$ cat src/rtl/bus2st_ser.sv
// Wide-bus to Avalon-ST serializer: buffers ST_PER_BUS-bit words in a small FIFO and
// streams each one LSB-slice first as ST-bit beats, framing turbo packets with sop/eop.
module bus2st_ser #(
  parameter int ST_PER_BUS            = 512,
  parameter int ST                    = 8,
  parameter int NUM_ST_PER_BUS        = ST_PER_BUS / ST,
  parameter int NUM_BUS_PER_TURBO_PKT = 2,
  parameter int FIFO_DEPTH            = 4
) (
  input  logic                          clk_st,
  input  logic                          rst_n,
  input  logic [ST_PER_BUS-1:0]         bus_data,
  input  logic                          bus_en,
  output logic                          bus_ready,
  output logic [ST-1:0]                 st_data,
  output logic                          st_valid,
  output logic                          st_sop,
  output logic                          st_eop,
  input  logic                          st_ready,
  output logic                          pkt_done,
  output logic                          overflow,
  output logic [$clog2(FIFO_DEPTH):0]   fifo_level
);

  localparam int PW = $clog2(FIFO_DEPTH);
  localparam int LW = PW + 1;
  localparam int BW = (NUM_ST_PER_BUS > 1) ? $clog2(NUM_ST_PER_BUS) : 1;
  localparam int WW = (NUM_BUS_PER_TURBO_PKT > 1) ? $clog2(NUM_BUS_PER_TURBO_PKT) : 1;

  typedef enum logic {S_EMPTY, S_ACTIVE} state_t;

  state_t                state_q, state_d;
  logic [ST_PER_BUS-1:0] mem_q [FIFO_DEPTH];
  logic [PW-1:0]         wr_ptr_q, rd_ptr_q;
  logic [LW-1:0]         level_q, level_d;
  logic [ST_PER_BUS-1:0] sr_q, sr_d;
  logic [BW-1:0]         beat_q, beat_d;
  logic [WW-1:0]         word_q, word_d;
  logic                  pkt_done_q, overflow_q;

  logic push, pop, accept, last_beat, last_word, fifo_empty;

  // Ready comes only from the registered level, so a pop on the same edge never frees a slot early.
  assign bus_ready  = (level_q != LW'(FIFO_DEPTH));
  assign fifo_empty = (level_q == '0);
  assign push       = bus_en && bus_ready;

  assign st_valid   = (state_q == S_ACTIVE);
  assign st_data    = sr_q[ST-1:0];
  assign accept     = st_valid && st_ready;
  assign last_beat  = (beat_q == BW'(NUM_ST_PER_BUS - 1));
  assign last_word  = (word_q == WW'(NUM_BUS_PER_TURBO_PKT - 1));
  assign st_sop     = st_valid && (beat_q == '0) && (word_q == '0);
  assign st_eop     = st_valid && last_beat && last_word;

  assign fifo_level = level_q;
  assign pkt_done   = pkt_done_q;
  assign overflow   = overflow_q;

  // NOTE: every signal assigned here gets a default first, so no path can infer a latch.
  always_comb begin
    state_d = state_q;
    sr_d    = sr_q;
    beat_d  = beat_q;
    word_d  = word_q;
    pop     = 1'b0;
    case (state_q)
      S_EMPTY: begin
        if (!fifo_empty) begin
          pop     = 1'b1;
          sr_d    = mem_q[rd_ptr_q];
          beat_d  = '0;
          state_d = S_ACTIVE;
        end
      end
      S_ACTIVE: begin
        if (accept) begin
          sr_d = sr_q >> ST;
          if (last_beat) begin
            beat_d = '0;
            word_d = last_word ? '0 : word_q + WW'(1);
            // Reload straight from the FIFO so consecutive words stream without a bubble.
            if (!fifo_empty) begin
              pop  = 1'b1;
              sr_d = mem_q[rd_ptr_q];
            end else begin
              state_d = S_EMPTY;
            end
          end else begin
            beat_d = beat_q + BW'(1);
          end
        end
      end
      default: state_d = S_EMPTY;
    endcase
  end

  always_comb begin
    level_d = level_q;
    case ({push, pop})
      2'b10:   level_d = level_q + LW'(1);
      2'b01:   level_d = level_q - LW'(1);
      default: level_d = level_q;
    endcase
  end

  // NOTE: the word storage has no reset; validity is carried entirely by the pointers and level.
  always_ff @(posedge clk_st) begin
    if (push) mem_q[wr_ptr_q] <= bus_data;
  end

  // NOTE: state registers use non-blocking assignments so every flop samples pre-edge values.
  always_ff @(posedge clk_st or negedge rst_n) begin
    if (!rst_n) begin
      state_q    <= S_EMPTY;
      wr_ptr_q   <= '0;
      rd_ptr_q   <= '0;
      level_q    <= '0;
      sr_q       <= '0;
      beat_q     <= '0;
      word_q     <= '0;
      pkt_done_q <= 1'b0;
      overflow_q <= 1'b0;
    end else begin
      state_q    <= state_d;
      sr_q       <= sr_d;
      beat_q     <= beat_d;
      word_q     <= word_d;
      level_q    <= level_d;
      if (push) wr_ptr_q <= wr_ptr_q + PW'(1);
      if (pop)  rd_ptr_q <= rd_ptr_q + PW'(1);
      pkt_done_q <= accept && st_eop;
      if (bus_en && !bus_ready) overflow_q <= 1'b1;
    end
  end

endmodule
$ cat config.mk
export PLATFORM = asap7
export DESIGN_NAME = bus2st_ser
export DESIGN_NICKNAME = d
export VERILOG_FILES = /design/src/rtl/bus2st_ser.sv
export SDC_FILE = /design/constraint.sdc
export NUM_CORES = 2
export LEC_CHECK = 0
export ABC_AREA = 1
export BUFFER_PORTS_ARGS = -buffer_cell BUFx2_ASAP7_75t_R
export CELL_PAD_IN_SITES_DETAIL_PLACEMENT = 1
export CELL_PAD_IN_SITES_GLOBAL_PLACEMENT = 1
export CORE_ASPECT_RATIO = 0.5
export CORE_UTILIZATION = 29
export CORNER = BC
export CTS_CLUSTER_DIAMETER = 50
export DETAILED_ROUTE_END_ITERATION = 7
export PLACE_DENSITY = 0.53
export SLEW_MARGIN = 0
export SYNTH_ARGS = -nofsm -noshare
export SYNTH_HDL_FRONTEND = slang
export SYNTH_SLANG_ARGS = --single-unit
$ cat constraint.sdc
# times in ps, capacitances in fF
create_clock -name clk_st -period 270 [get_ports clk_st]
set_input_delay 27 -clock clk_st [delete_from_list [all_inputs] [get_ports clk_st]]
set_output_delay 27 -clock clk_st [all_outputs]
set_load 5 [all_outputs]
$ cat asap7_excerpts/config.mk
# Some lines of asap7/config.mk
# A value set with ?= is a default, which the design's own settings replace.
export DONT_USE_CELLS          = *x1p*_ASAP7* *xp*_ASAP7*
export DONT_USE_CELLS          += SDF* ICG*
export IO_PLACER_H             ?= M4
export IO_PLACER_V             ?= M5
export MIN_ROUTING_LAYER       ?= M2
export MIN_CLK_ROUTING_LAYER   ?= M4
export MAX_ROUTING_LAYER       ?= M7
$ cat asap7_excerpts/tech.lef
# Some lines of asap7/lef/asap7_tech_1x_201209.lef
LAYER M2
  TYPE ROUTING ;
  DIRECTION HORIZONTAL ;
  WIDTH 0.018 ;
  PITCH 0.045 0.036 ;
END M2
LAYER M3
  TYPE ROUTING ;
  DIRECTION VERTICAL ;
  PITCH 0.036 ;
  WIDTH 0.018 ;
END M3
LAYER M4
  TYPE ROUTING ;
  DIRECTION HORIZONTAL ;
  PITCH 0.048 ;
  WIDTH 0.024 ;
END M4
LAYER M5
  TYPE ROUTING ;
  DIRECTION VERTICAL ;
  PITCH 0.048 ;
  WIDTH 0.024 ;
END M5
LAYER M6
  TYPE ROUTING ;
  DIRECTION HORIZONTAL ;
  PITCH 0.064 ;
  WIDTH 0.032 ;
END M6
LAYER M7
  TYPE ROUTING ;
  DIRECTION VERTICAL ;
  PITCH 0.064 ;
  WIDTH 0.032 ;
  TYPE ROUTING ;
  DIRECTION VERTICAL ;
END M7
# Some lines of asap7/lef/asap7sc7p5t_28_R_1x_220121a.lef
SITE asap7sc7p5t
  CLASS CORE ;
  SIZE 0.054 BY 0.270 ;
END asap7sc7p5t
$ cat asap7_excerpts/setRC.tcl
# Some lines of asap7/setRC.tcl
# Resistance in kohm and capacitance in fF, per um of wire. Final timing uses extracted values instead.
set_layer_rc -layer M2 -resistance 4.62311E-02 -capacitance 1.84542E-01
set_layer_rc -layer M3 -resistance 3.63251E-02 -capacitance 1.53955E-01
set_layer_rc -layer M4 -resistance 2.03083E-02 -capacitance 1.89434E-01
set_layer_rc -layer M5 -resistance 1.93005E-02 -capacitance 1.71593E-01
set_layer_rc -layer M6 -resistance 1.18619E-02 -capacitance 1.76146E-01
set_layer_rc -layer M7 -resistance 1.25311E-02 -capacitance 1.47030E-01
set_wire_rc -signal -resistance 3.23151E-02 -capacitance 1.73323E-01
set_wire_rc -clock -resistance 5.13971E-02 -capacitance 1.44549E-01
$ cat asap7_excerpts/cells.lib
/* Parts of the Liberty data used for synthesis and timing (excerpt, values as in the source).
   Cells: for some kinds of gate, the type with the most instances after synthesis. It also covers
   part of the worst setup path after synthesis. Delay tables are given for some arcs of that path,
   cut to the rows and columns near its slews and loads. Where several tables fit an arc's edges,
   the slowest sets its delay; tables that set no delay on this path are left out. Further tables
   are examples, with their first few index points only. Units and nominal conditions, the same in
   each file, are given once. Other cells, attributes and tables are omitted. */
/* asap7/lib/NLDM/asap7sc7p5t_AO_RVT_FF_nldm_211120.lib.gz */
library (asap7sc7p5t_AO_RVT_FF_nldm_211120) {
  delay_model : table_lookup;
  capacitive_load_unit (1,ff);
  leakage_power_unit : "1pW";
  time_unit : "1ps";
  voltage_unit : "1V";
  nom_temperature : 0;
  nom_voltage : 0.77;
  operating_conditions (PVT_0P77V_0C) {
    process : 1;
    temperature : 0;
    voltage : 0.77;
  }
  cell (AO21x1_ASAP7_75t_R) {
    area : 0.08748;
    leakage_power () {
      value : 82.0151;
    }
    pin (Y) {
      direction : output;
      function : "(A1 * A2) + (B)";
    }
    pin (A1) {
      direction : input;
      capacitance : 0.620008;
      rise_capacitance : 0.620008;
      fall_capacitance : 0.611597;
    }
    pin (A2) {
      direction : input;
      capacitance : 0.634173;
      rise_capacitance : 0.634173;
      fall_capacitance : 0.634001;
    }
    pin (B) {
      direction : input;
      capacitance : 0.634463;
      rise_capacitance : 0.626818;
      fall_capacitance : 0.634463;
    }
  }
}
/* asap7/lib/NLDM/asap7sc7p5t_INVBUF_RVT_FF_nldm_220122.lib.gz */
library (asap7sc7p5t_INVBUF_RVT_FF_nldm_211120) {
  lu_table_template (delay_template_7x7_x1) {
    variable_1 : input_net_transition;
    variable_2 : total_output_net_capacitance;
  }
  cell (BUFx4f_ASAP7_75t_R) {
    area : 0.11664;
    pin (Y) {
      direction : output;
      function : "A";
      timing () {
        related_pin : "A";
        timing_sense : positive_unate;
        timing_type : combinational;
        cell_fall (delay_template_7x7_x1) {
          index_1 ("10, 20");
          index_2 ("5.76, 11.52");
          values ( \
            "16.6978, 20.4654", \
            "19.7144, 23.497" \
          );
        }
      }
    }
    pin (A) {
      direction : input;
      capacitance : 1.08995;
      rise_capacitance : 1.08995;
      fall_capacitance : 1.08939;
    }
  }
  cell (INVx2_ASAP7_75t_R) {
    area : 0.05832;
    pin (Y) {
      direction : output;
      function : "!A";
      timing () {
        related_pin : "A";
        timing_sense : negative_unate;
        timing_type : combinational;
        cell_fall (delay_template_7x7_x1) {
          index_1 ("5, 10, 20");
          index_2 ("1.44, 2.88, 5.76");
          values ( \
            "4.47426, 6.20442, 9.5891", \
            "5.5889, 7.70026, 11.1566", \
            "7.02784, 9.84565, 14.151" \
          );
        }
      }
    }
    pin (A) {
      direction : input;
      capacitance : 1.32045;
      rise_capacitance : 1.31949;
      fall_capacitance : 1.32045;
    }
  }
}
/* asap7/lib/NLDM/asap7sc7p5t_OA_RVT_FF_nldm_211120.lib.gz */
library (asap7sc7p5t_OA_RVT_FF_nldm_211120) {
  lu_table_template (delay_template_7x7_x1) {
    variable_1 : input_net_transition;
    variable_2 : total_output_net_capacitance;
  }
  cell (OA21x2_ASAP7_75t_R) {
    area : 0.10206;
    pin (Y) {
      direction : output;
      function : "(A1 * B) + (A2 * B)";
      timing () {
        related_pin : "B";
        timing_sense : positive_unate;
        timing_type : combinational;
        when : "(A1 * !A2)";
        cell_rise (delay_template_7x7_x1) {
          index_1 ("5, 10, 20, 40");
          index_2 ("1.44, 2.88, 5.76");
          values ( \
            "16.2206, 18.7715, 23.1502", \
            "17.1387, 19.688, 24.067", \
            "18.9316, 21.4773, 25.8598", \
            "21.713, 24.3251, 28.7729" \
          );
        }
      }
    }
    pin (A1) {
      direction : input;
      capacitance : 0.618357;
      rise_capacitance : 0.61012;
      fall_capacitance : 0.618357;
    }
    pin (A2) {
      direction : input;
      capacitance : 0.64849;
      rise_capacitance : 0.64849;
      fall_capacitance : 0.648421;
    }
    pin (B) {
      direction : input;
      capacitance : 0.636321;
      rise_capacitance : 0.636321;
      fall_capacitance : 0.629252;
    }
  }
}
/* asap7/lib/NLDM/asap7sc7p5t_SIMPLE_RVT_FF_nldm_211120.lib.gz */
library (asap7sc7p5t_SIMPLE_RVT_FF_nldm_250407) {
  lu_table_template (delay_template_7x7) {
    variable_1 : input_net_transition;
    variable_2 : total_output_net_capacitance;
  }
  cell (AND2x4_ASAP7_75t_R) {
    area : 0.1458;
    pin (Y) {
      direction : output;
      function : "(A * B)";
      timing () {
        related_pin : "A";
        timing_sense : positive_unate;
        timing_type : combinational;
        cell_fall (delay_template_7x7) {
          index_1 ("20, 40");
          index_2 ("2.88, 5.76");
          values ( \
            "19.2737, 21.5035", \
            "24.3851, 26.717" \
          );
        }
      }
    }
    pin (A) {
      direction : input;
      capacitance : 1.12829;
      rise_capacitance : 1.12829;
      fall_capacitance : 1.10568;
    }
    pin (B) {
      direction : input;
      capacitance : 1.0873;
      rise_capacitance : 1.08537;
      fall_capacitance : 1.0873;
    }
  }
  cell (NAND2x1_ASAP7_75t_R) {
    area : 0.08748;
    cell_leakage_power : 73.0228;
    leakage_power () {
      value : 73.0228;
    }
    pin (Y) {
      direction : output;
      function : "(!A) + (!B)";
      timing () {
        related_pin : "B";
        timing_sense : negative_unate;
        timing_type : combinational;
        cell_rise (delay_template_7x7) {
          index_1 ("10, 20");
          index_2 ("0.72, 1.44");
          values ( \
            "7.80387, 9.91639", \
            "10.0462, 12.84" \
          );
        }
      }
    }
    pin (A) {
      direction : input;
      capacitance : 1.07898;
      rise_capacitance : 1.07898;
      fall_capacitance : 1.04531;
    }
    pin (B) {
      direction : input;
      capacitance : 1.08055;
      rise_capacitance : 1.07894;
      fall_capacitance : 1.08055;
    }
  }
  cell (NOR2x1_ASAP7_75t_R) {
    area : 0.08748;
    cell_leakage_power : 45.8729;
    leakage_power () {
      value : 45.8729;
    }
    pin (Y) {
      direction : output;
      function : "(!A * !B)";
    }
    pin (A) {
      direction : input;
      capacitance : 1.08944;
      rise_capacitance : 1.05275;
      fall_capacitance : 1.08944;
    }
    pin (B) {
      direction : input;
      capacitance : 1.10419;
      rise_capacitance : 1.10419;
      fall_capacitance : 1.10223;
    }
  }
  cell (OR3x1_ASAP7_75t_R) {
    area : 0.08748;
    pin (Y) {
      direction : output;
      function : "(A) + (B) + (C)";
      timing () {
        related_pin : "A";
        timing_sense : positive_unate;
        timing_type : combinational;
        cell_fall (delay_template_7x7) {
          index_1 ("5, 10");
          index_2 ("0.72, 1.44, 2.88");
          values ( \
            "17.9991, 20.5635, 24.8166", \
            "19.2306, 21.7854, 26.045" \
          );
        }
      }
    }
    pin (A) {
      direction : input;
      capacitance : 0.653695;
      rise_capacitance : 0.653695;
      fall_capacitance : 0.652467;
    }
    pin (B) {
      direction : input;
      capacitance : 0.613187;
      rise_capacitance : 0.60146;
      fall_capacitance : 0.613187;
    }
    pin (C) {
      direction : input;
      capacitance : 0.646268;
      rise_capacitance : 0.633163;
      fall_capacitance : 0.646268;
    }
  }
}
/* asap7/lib/NLDM/asap7sc7p5t_SEQ_RVT_FF_nldm_220123.lib */
library (asap7sc7p5t_SEQ_RVT_FF_nldm_220123) {
  power_lut_template (passive_power_template_7x1) {
    variable_1 : input_transition_time;
  }
  cell (DFFHQNx1_ASAP7_75t_R) {
    area : 0.2916;
    leakage_power () {
      value : 150.698;
    }
    pin (QN) {
      direction : output;
      function : "IQN";
    }
    pin (CLK) {
      direction : input;
      capacitance : 0.52201;
      rise_capacitance : 0.517449;
      fall_capacitance : 0.52201;
      internal_power () {
        when : "(!D * !QN)";
        fall_power (passive_power_template_7x1) {
          index_1 ("5, 10");
          values ( \
            "0.729938, 0.724046" \
          );
        }
      }
    }
    pin (D) {
      direction : input;
      capacitance : 0.62135;
      rise_capacitance : 0.62135;
      fall_capacitance : 0.619256;
    }
    ff (IQN,IQNN) {
      clocked_on : "CLK";
      next_state : "!D";
    }
  }
}
* Cells and area after synthesis, for the excerpt's cell types *
cells by type
  cell                           number  area (um2)
  AO21x1                         3,239   283.348
  DFFHQNx1                       2,048   597.197
  NAND2x1                        1,378   120.547
  NOR2x1                         1,344   117.573
  OA21x2                         1,229   125.432
  BUFx4f                         53      6.182
  INVx2                          3       0.175
  AND2x4                         2       0.292
  OR3x1                          2       0.175
  types not in the excerpt (24)  2,712   415.792
  all cells                      12,010  1,666.713

* Worst setup path after synthesis, arc by arc *
Ideal clock, no wire load.

start of the path
  path kind = reg-to-reg
  clock arrival at the launching flip-flop = 0.0 ps

arcs
  cell         pins       transitions   input slew (ps)  load (fF)  arc delay (ps)
  DFFASRHQNx1  CLK to QN  rise to fall  0.0              3.95       48.8
  AND2x4       A to Y     fall to fall  31.9             4.40       23.5
  NAND2x2      B to Y     fall to rise  9.7              6.81       15.4
  AND2x4       A to Y     rise to rise  28.1             5.47       20.1
  INVx2        A to Y     rise to fall  12.4             2.54       7.7
  OR3x1        A to Y     fall to fall  9.2              1.33       21.2
  BUFx6f       A to Y     fall to fall  11.6             8.62       16.9
  BUFx4f       A to Y     fall to fall  10.8             10.89      20.3
  BUFx4f       A to Y     fall to fall  16.8             10.81      22.1
  NAND2x1      B to Y     fall to rise  16.8             0.64       9.0
  OA21x2       B to Y     rise to rise  11.9             0.62       16.0

at the end point
  data arrival time = 221.0 ps
  required time = 255.0 ps
  setup slack = 34.0 ps

==> impl_metrics.ini <==
[outcome]
outcome = finished, violations left
failed_checks = max-slew violations, negative setup slack

[cts]
clk_path_buf_depth = 4
root_buffer = BUFx24
cts.sinks = 2577
cts_tree = built
h-tree-depth = 4
clk_pin_slew_ps = 14
clock_latency_ps = 114
numCtsBuffers = 134

[critical_path]
cp_max_fo = 8
worstSetupPathType = reg2reg
crit_path_cell_trace = AND2x4 > NAND2x2 > AND2x4 > INVx4 > OR3x4 > BUFx6f > BUFx12f > BUFx6f > BUFx12f > BUFx12f > NAND2x2 > OA21x2
crit_slowest_cell = DFFASRHQNx1
critPathLaunch = fifo_level[0]
crit_path_end_kind = register
worstSetupStartpointType = register
critical_path.max_stage_delay_ps = 45
cp_common_cell = BUFx12f
cp.buffers_inverters = 6
rr_startpoint = fifo_level[0]
cp_data_required_time_ps = 368
arrival_ps = 382
critical_path.top_delay_family = simple AND/OR/NAND/NOR gates

[yosys]
synthTopCellsByArea = DFFHQNx1 36%, AO21x1 17%, DFFASRHQNx1 12%
yosysTopAreaCell = DFFHQNx1
synth_xor_xnor_area_share_pct = 0.0674
synth_area_um2 = 1670
syn_inst = 12000
synth_top_area_share_pct = 35.8
synthFlopType = DFFHQNx1
synth_compound_area_share_pct = 30.8
yosysUniqueCellTypes = 33
yosys_register_bits = 2577
synth_area_per_cell_um2 = 0.139
async_flop_share_pct = 20.5
synth_fa_ha_area_share_pct = 0
yosysWarnings = 1
synth_comb_area_leader = compound AO/OA/AOI/OAI gates
synth-seq-area-share_pct = 47.9
yosys.area_share.simple_pct = 16.0

[placed_design]
post-place-ws_ps = -7.33
place_hpwl_mm = 31.4
gp_congestion = 0.553
io_buffer_count = 532

[route]
drc = 0
routed_wl_mm = 51.0
via_per_inst = 7.19
wire_per_inst_um = 2.79
vias = 132000
ant_nets = 0
drtIter0Drc = 2034
first_pass_iters = 5

[sta]
max-slew-margin-rel_pct = -0.0681
rsz0062_at_grt = yes
setup_slack_ps = -14.0
fin_skew_ps = 11.1
drv_slew = 4
whs_ps = 13.0
min_period_ps = 284
fmax_mhz = 3520
hold_viol_final = 0
period_share_pct = 105
setup_tns_ps = -1250
worst_pin_slew_ps = 320
setup_viol = 340

[layout]
layout_commonest_cell = BUFx2
post-route-util_pct = 38.1
nets = 17900
drive_gt1_share_pct = 43.9
seq_area_um2 = 798
num-fill-cells = 33800
multi_input_area_um2 = 788
syn_to_final_growth_pct = 30.8
num_antenna_cells = 0
most-common-layout-cells = 4960 x BUFx2, 3238 x AO21x1, 2048 x DFFHQNx1

[floorplan]
io_pins = 533
initial_core_util_pct = 29.1
die_area_um2 = 6070
row_count = 198
die_y_um = 55.6
die_x_um = 109
core_um2 = 5730

[global_routing]
grt_pass1_vias = 117000
grt_max_degree = 72
grt_usage_pct = 9.15
grt_pass1_wl_mm = 70.3
overflow = 0

[min_path]
hp-class = in2reg
hp-start = bus_data[88]

[power_and_ir_drop]
p_per_area_nw_per_um2 = 29900
p_leak_nw = 1380
ir_drop_mv = 9.79
fin_total_pwr_mw = 65.2

[flow_run]
drv_cap = 0
==> layer usage <==
metal / track usage [%] / up-vias / routed length, um
M3: 19.5 / 3859 / 26600
M5: 1.79 / 0 / 1120
M7: 0 / - / 0
M2: 21.7 / 76200 / 21400
M4: 1.21 / 822 / 1970
M1: - / 50900 / -
M6: 0 / 0 / 0
==> final timing paths <==
check | to | slack, ps | depth (start not counted)
setup / recovery | mem_q[3][410] | -14 | 12
hold / removal | mem_q[1][88] | 13 | 8
setup reg to reg | mem_q[3][410] | -14 | 12
hold reg to reg | sr_q[240] | 38 | 1
max in group asynchronous | sr_q[189] | 146 | 6
min in group asynchronous | sr_q[291] | 17 | 6
==> Yosys cell counts (2+ instances only) <==
cell type and instances:
OA211x2 2, BUFx5 6, AOI21x1 3, BUFx3 358, AND2x2 311, AND2x4 2
BUFx4f 53, OAI22x1 8, NOR2x1 1344, BUFx2 581, XOR2x2 6, DFFASRHQNx1 529
NAND2x1 1378, AND3x1 4, BUFx12f 9, OR3x1 2, INVx2 3, NAND2x2 2
AOI22x1 195, AO21x1 3239, OAI21x1 623, INVx1 36, OA21x2 1229, AO32x1 9
DFFHQNx1 2048, BUFx6f 23
==> through the flow <==
step / area, um^2 / std cells
finish: 2180 / 18300
global route: 2180 / 18300
CTS: 2030 / 16600
detailed placement: 1750 / 13500
global placement: 1750 / 13500
floorplan: 1690 / 12500
==> timing repair <==
item	CTS	global route
setup buffers	19	58
endpoints found under the hold margin	2674	1347
hold buffers	2763	1658
gates resized for setup	73	314
endpoints found under the setup margin	127	1448
cloned	3	46
pin swaps	7	26
==> sequential cells by signal, indices dropped and copies added (netlist names) <==
register	flops
beat_q	6
fifo_level	3
last_word	1
mem_q	2048
overflow	1
pkt_done	1
rd_ptr_q	2
sr_q	512
st_valid	1
wr_ptr_q	2
==> cell families after synthesis <==
logic type,count (synthesis)
and+or+nand+nor,3048
AOI/OAI and AO/OA,5308
xor gates and xnor gates,7
other,1
DFF,2577
buffers and inverters,1069
==> cell type report <==
cell class	count	share of cell area, %
tap	796	1.06
clock inverter	40	0.206
sequential	2577	36.6
tie	529	1.06
clock buffer	201	3.28
inverter	39	0.102
timing repair buffer	5776	21.6
multi-input combinational	8363	36.1
==> worst min-delay path, delay by kind of cell <==
| family | cells | cell delay (ps) |
|---|---|---|
| buffers and inverters | 7 | 91 |
| AO/OA/AOI/OAI | 1 | 16 |
==> report_power, final <==
group	internal (mW)	switching [mW]	total, mW
combinational	12.8	9.61	22.4
clock	7.98	5.52	13.5
sequential	24.9	4.43	29.3
total	45.7	19.6	65.2
Note: power is estimated with default switching activity, not from simulation.
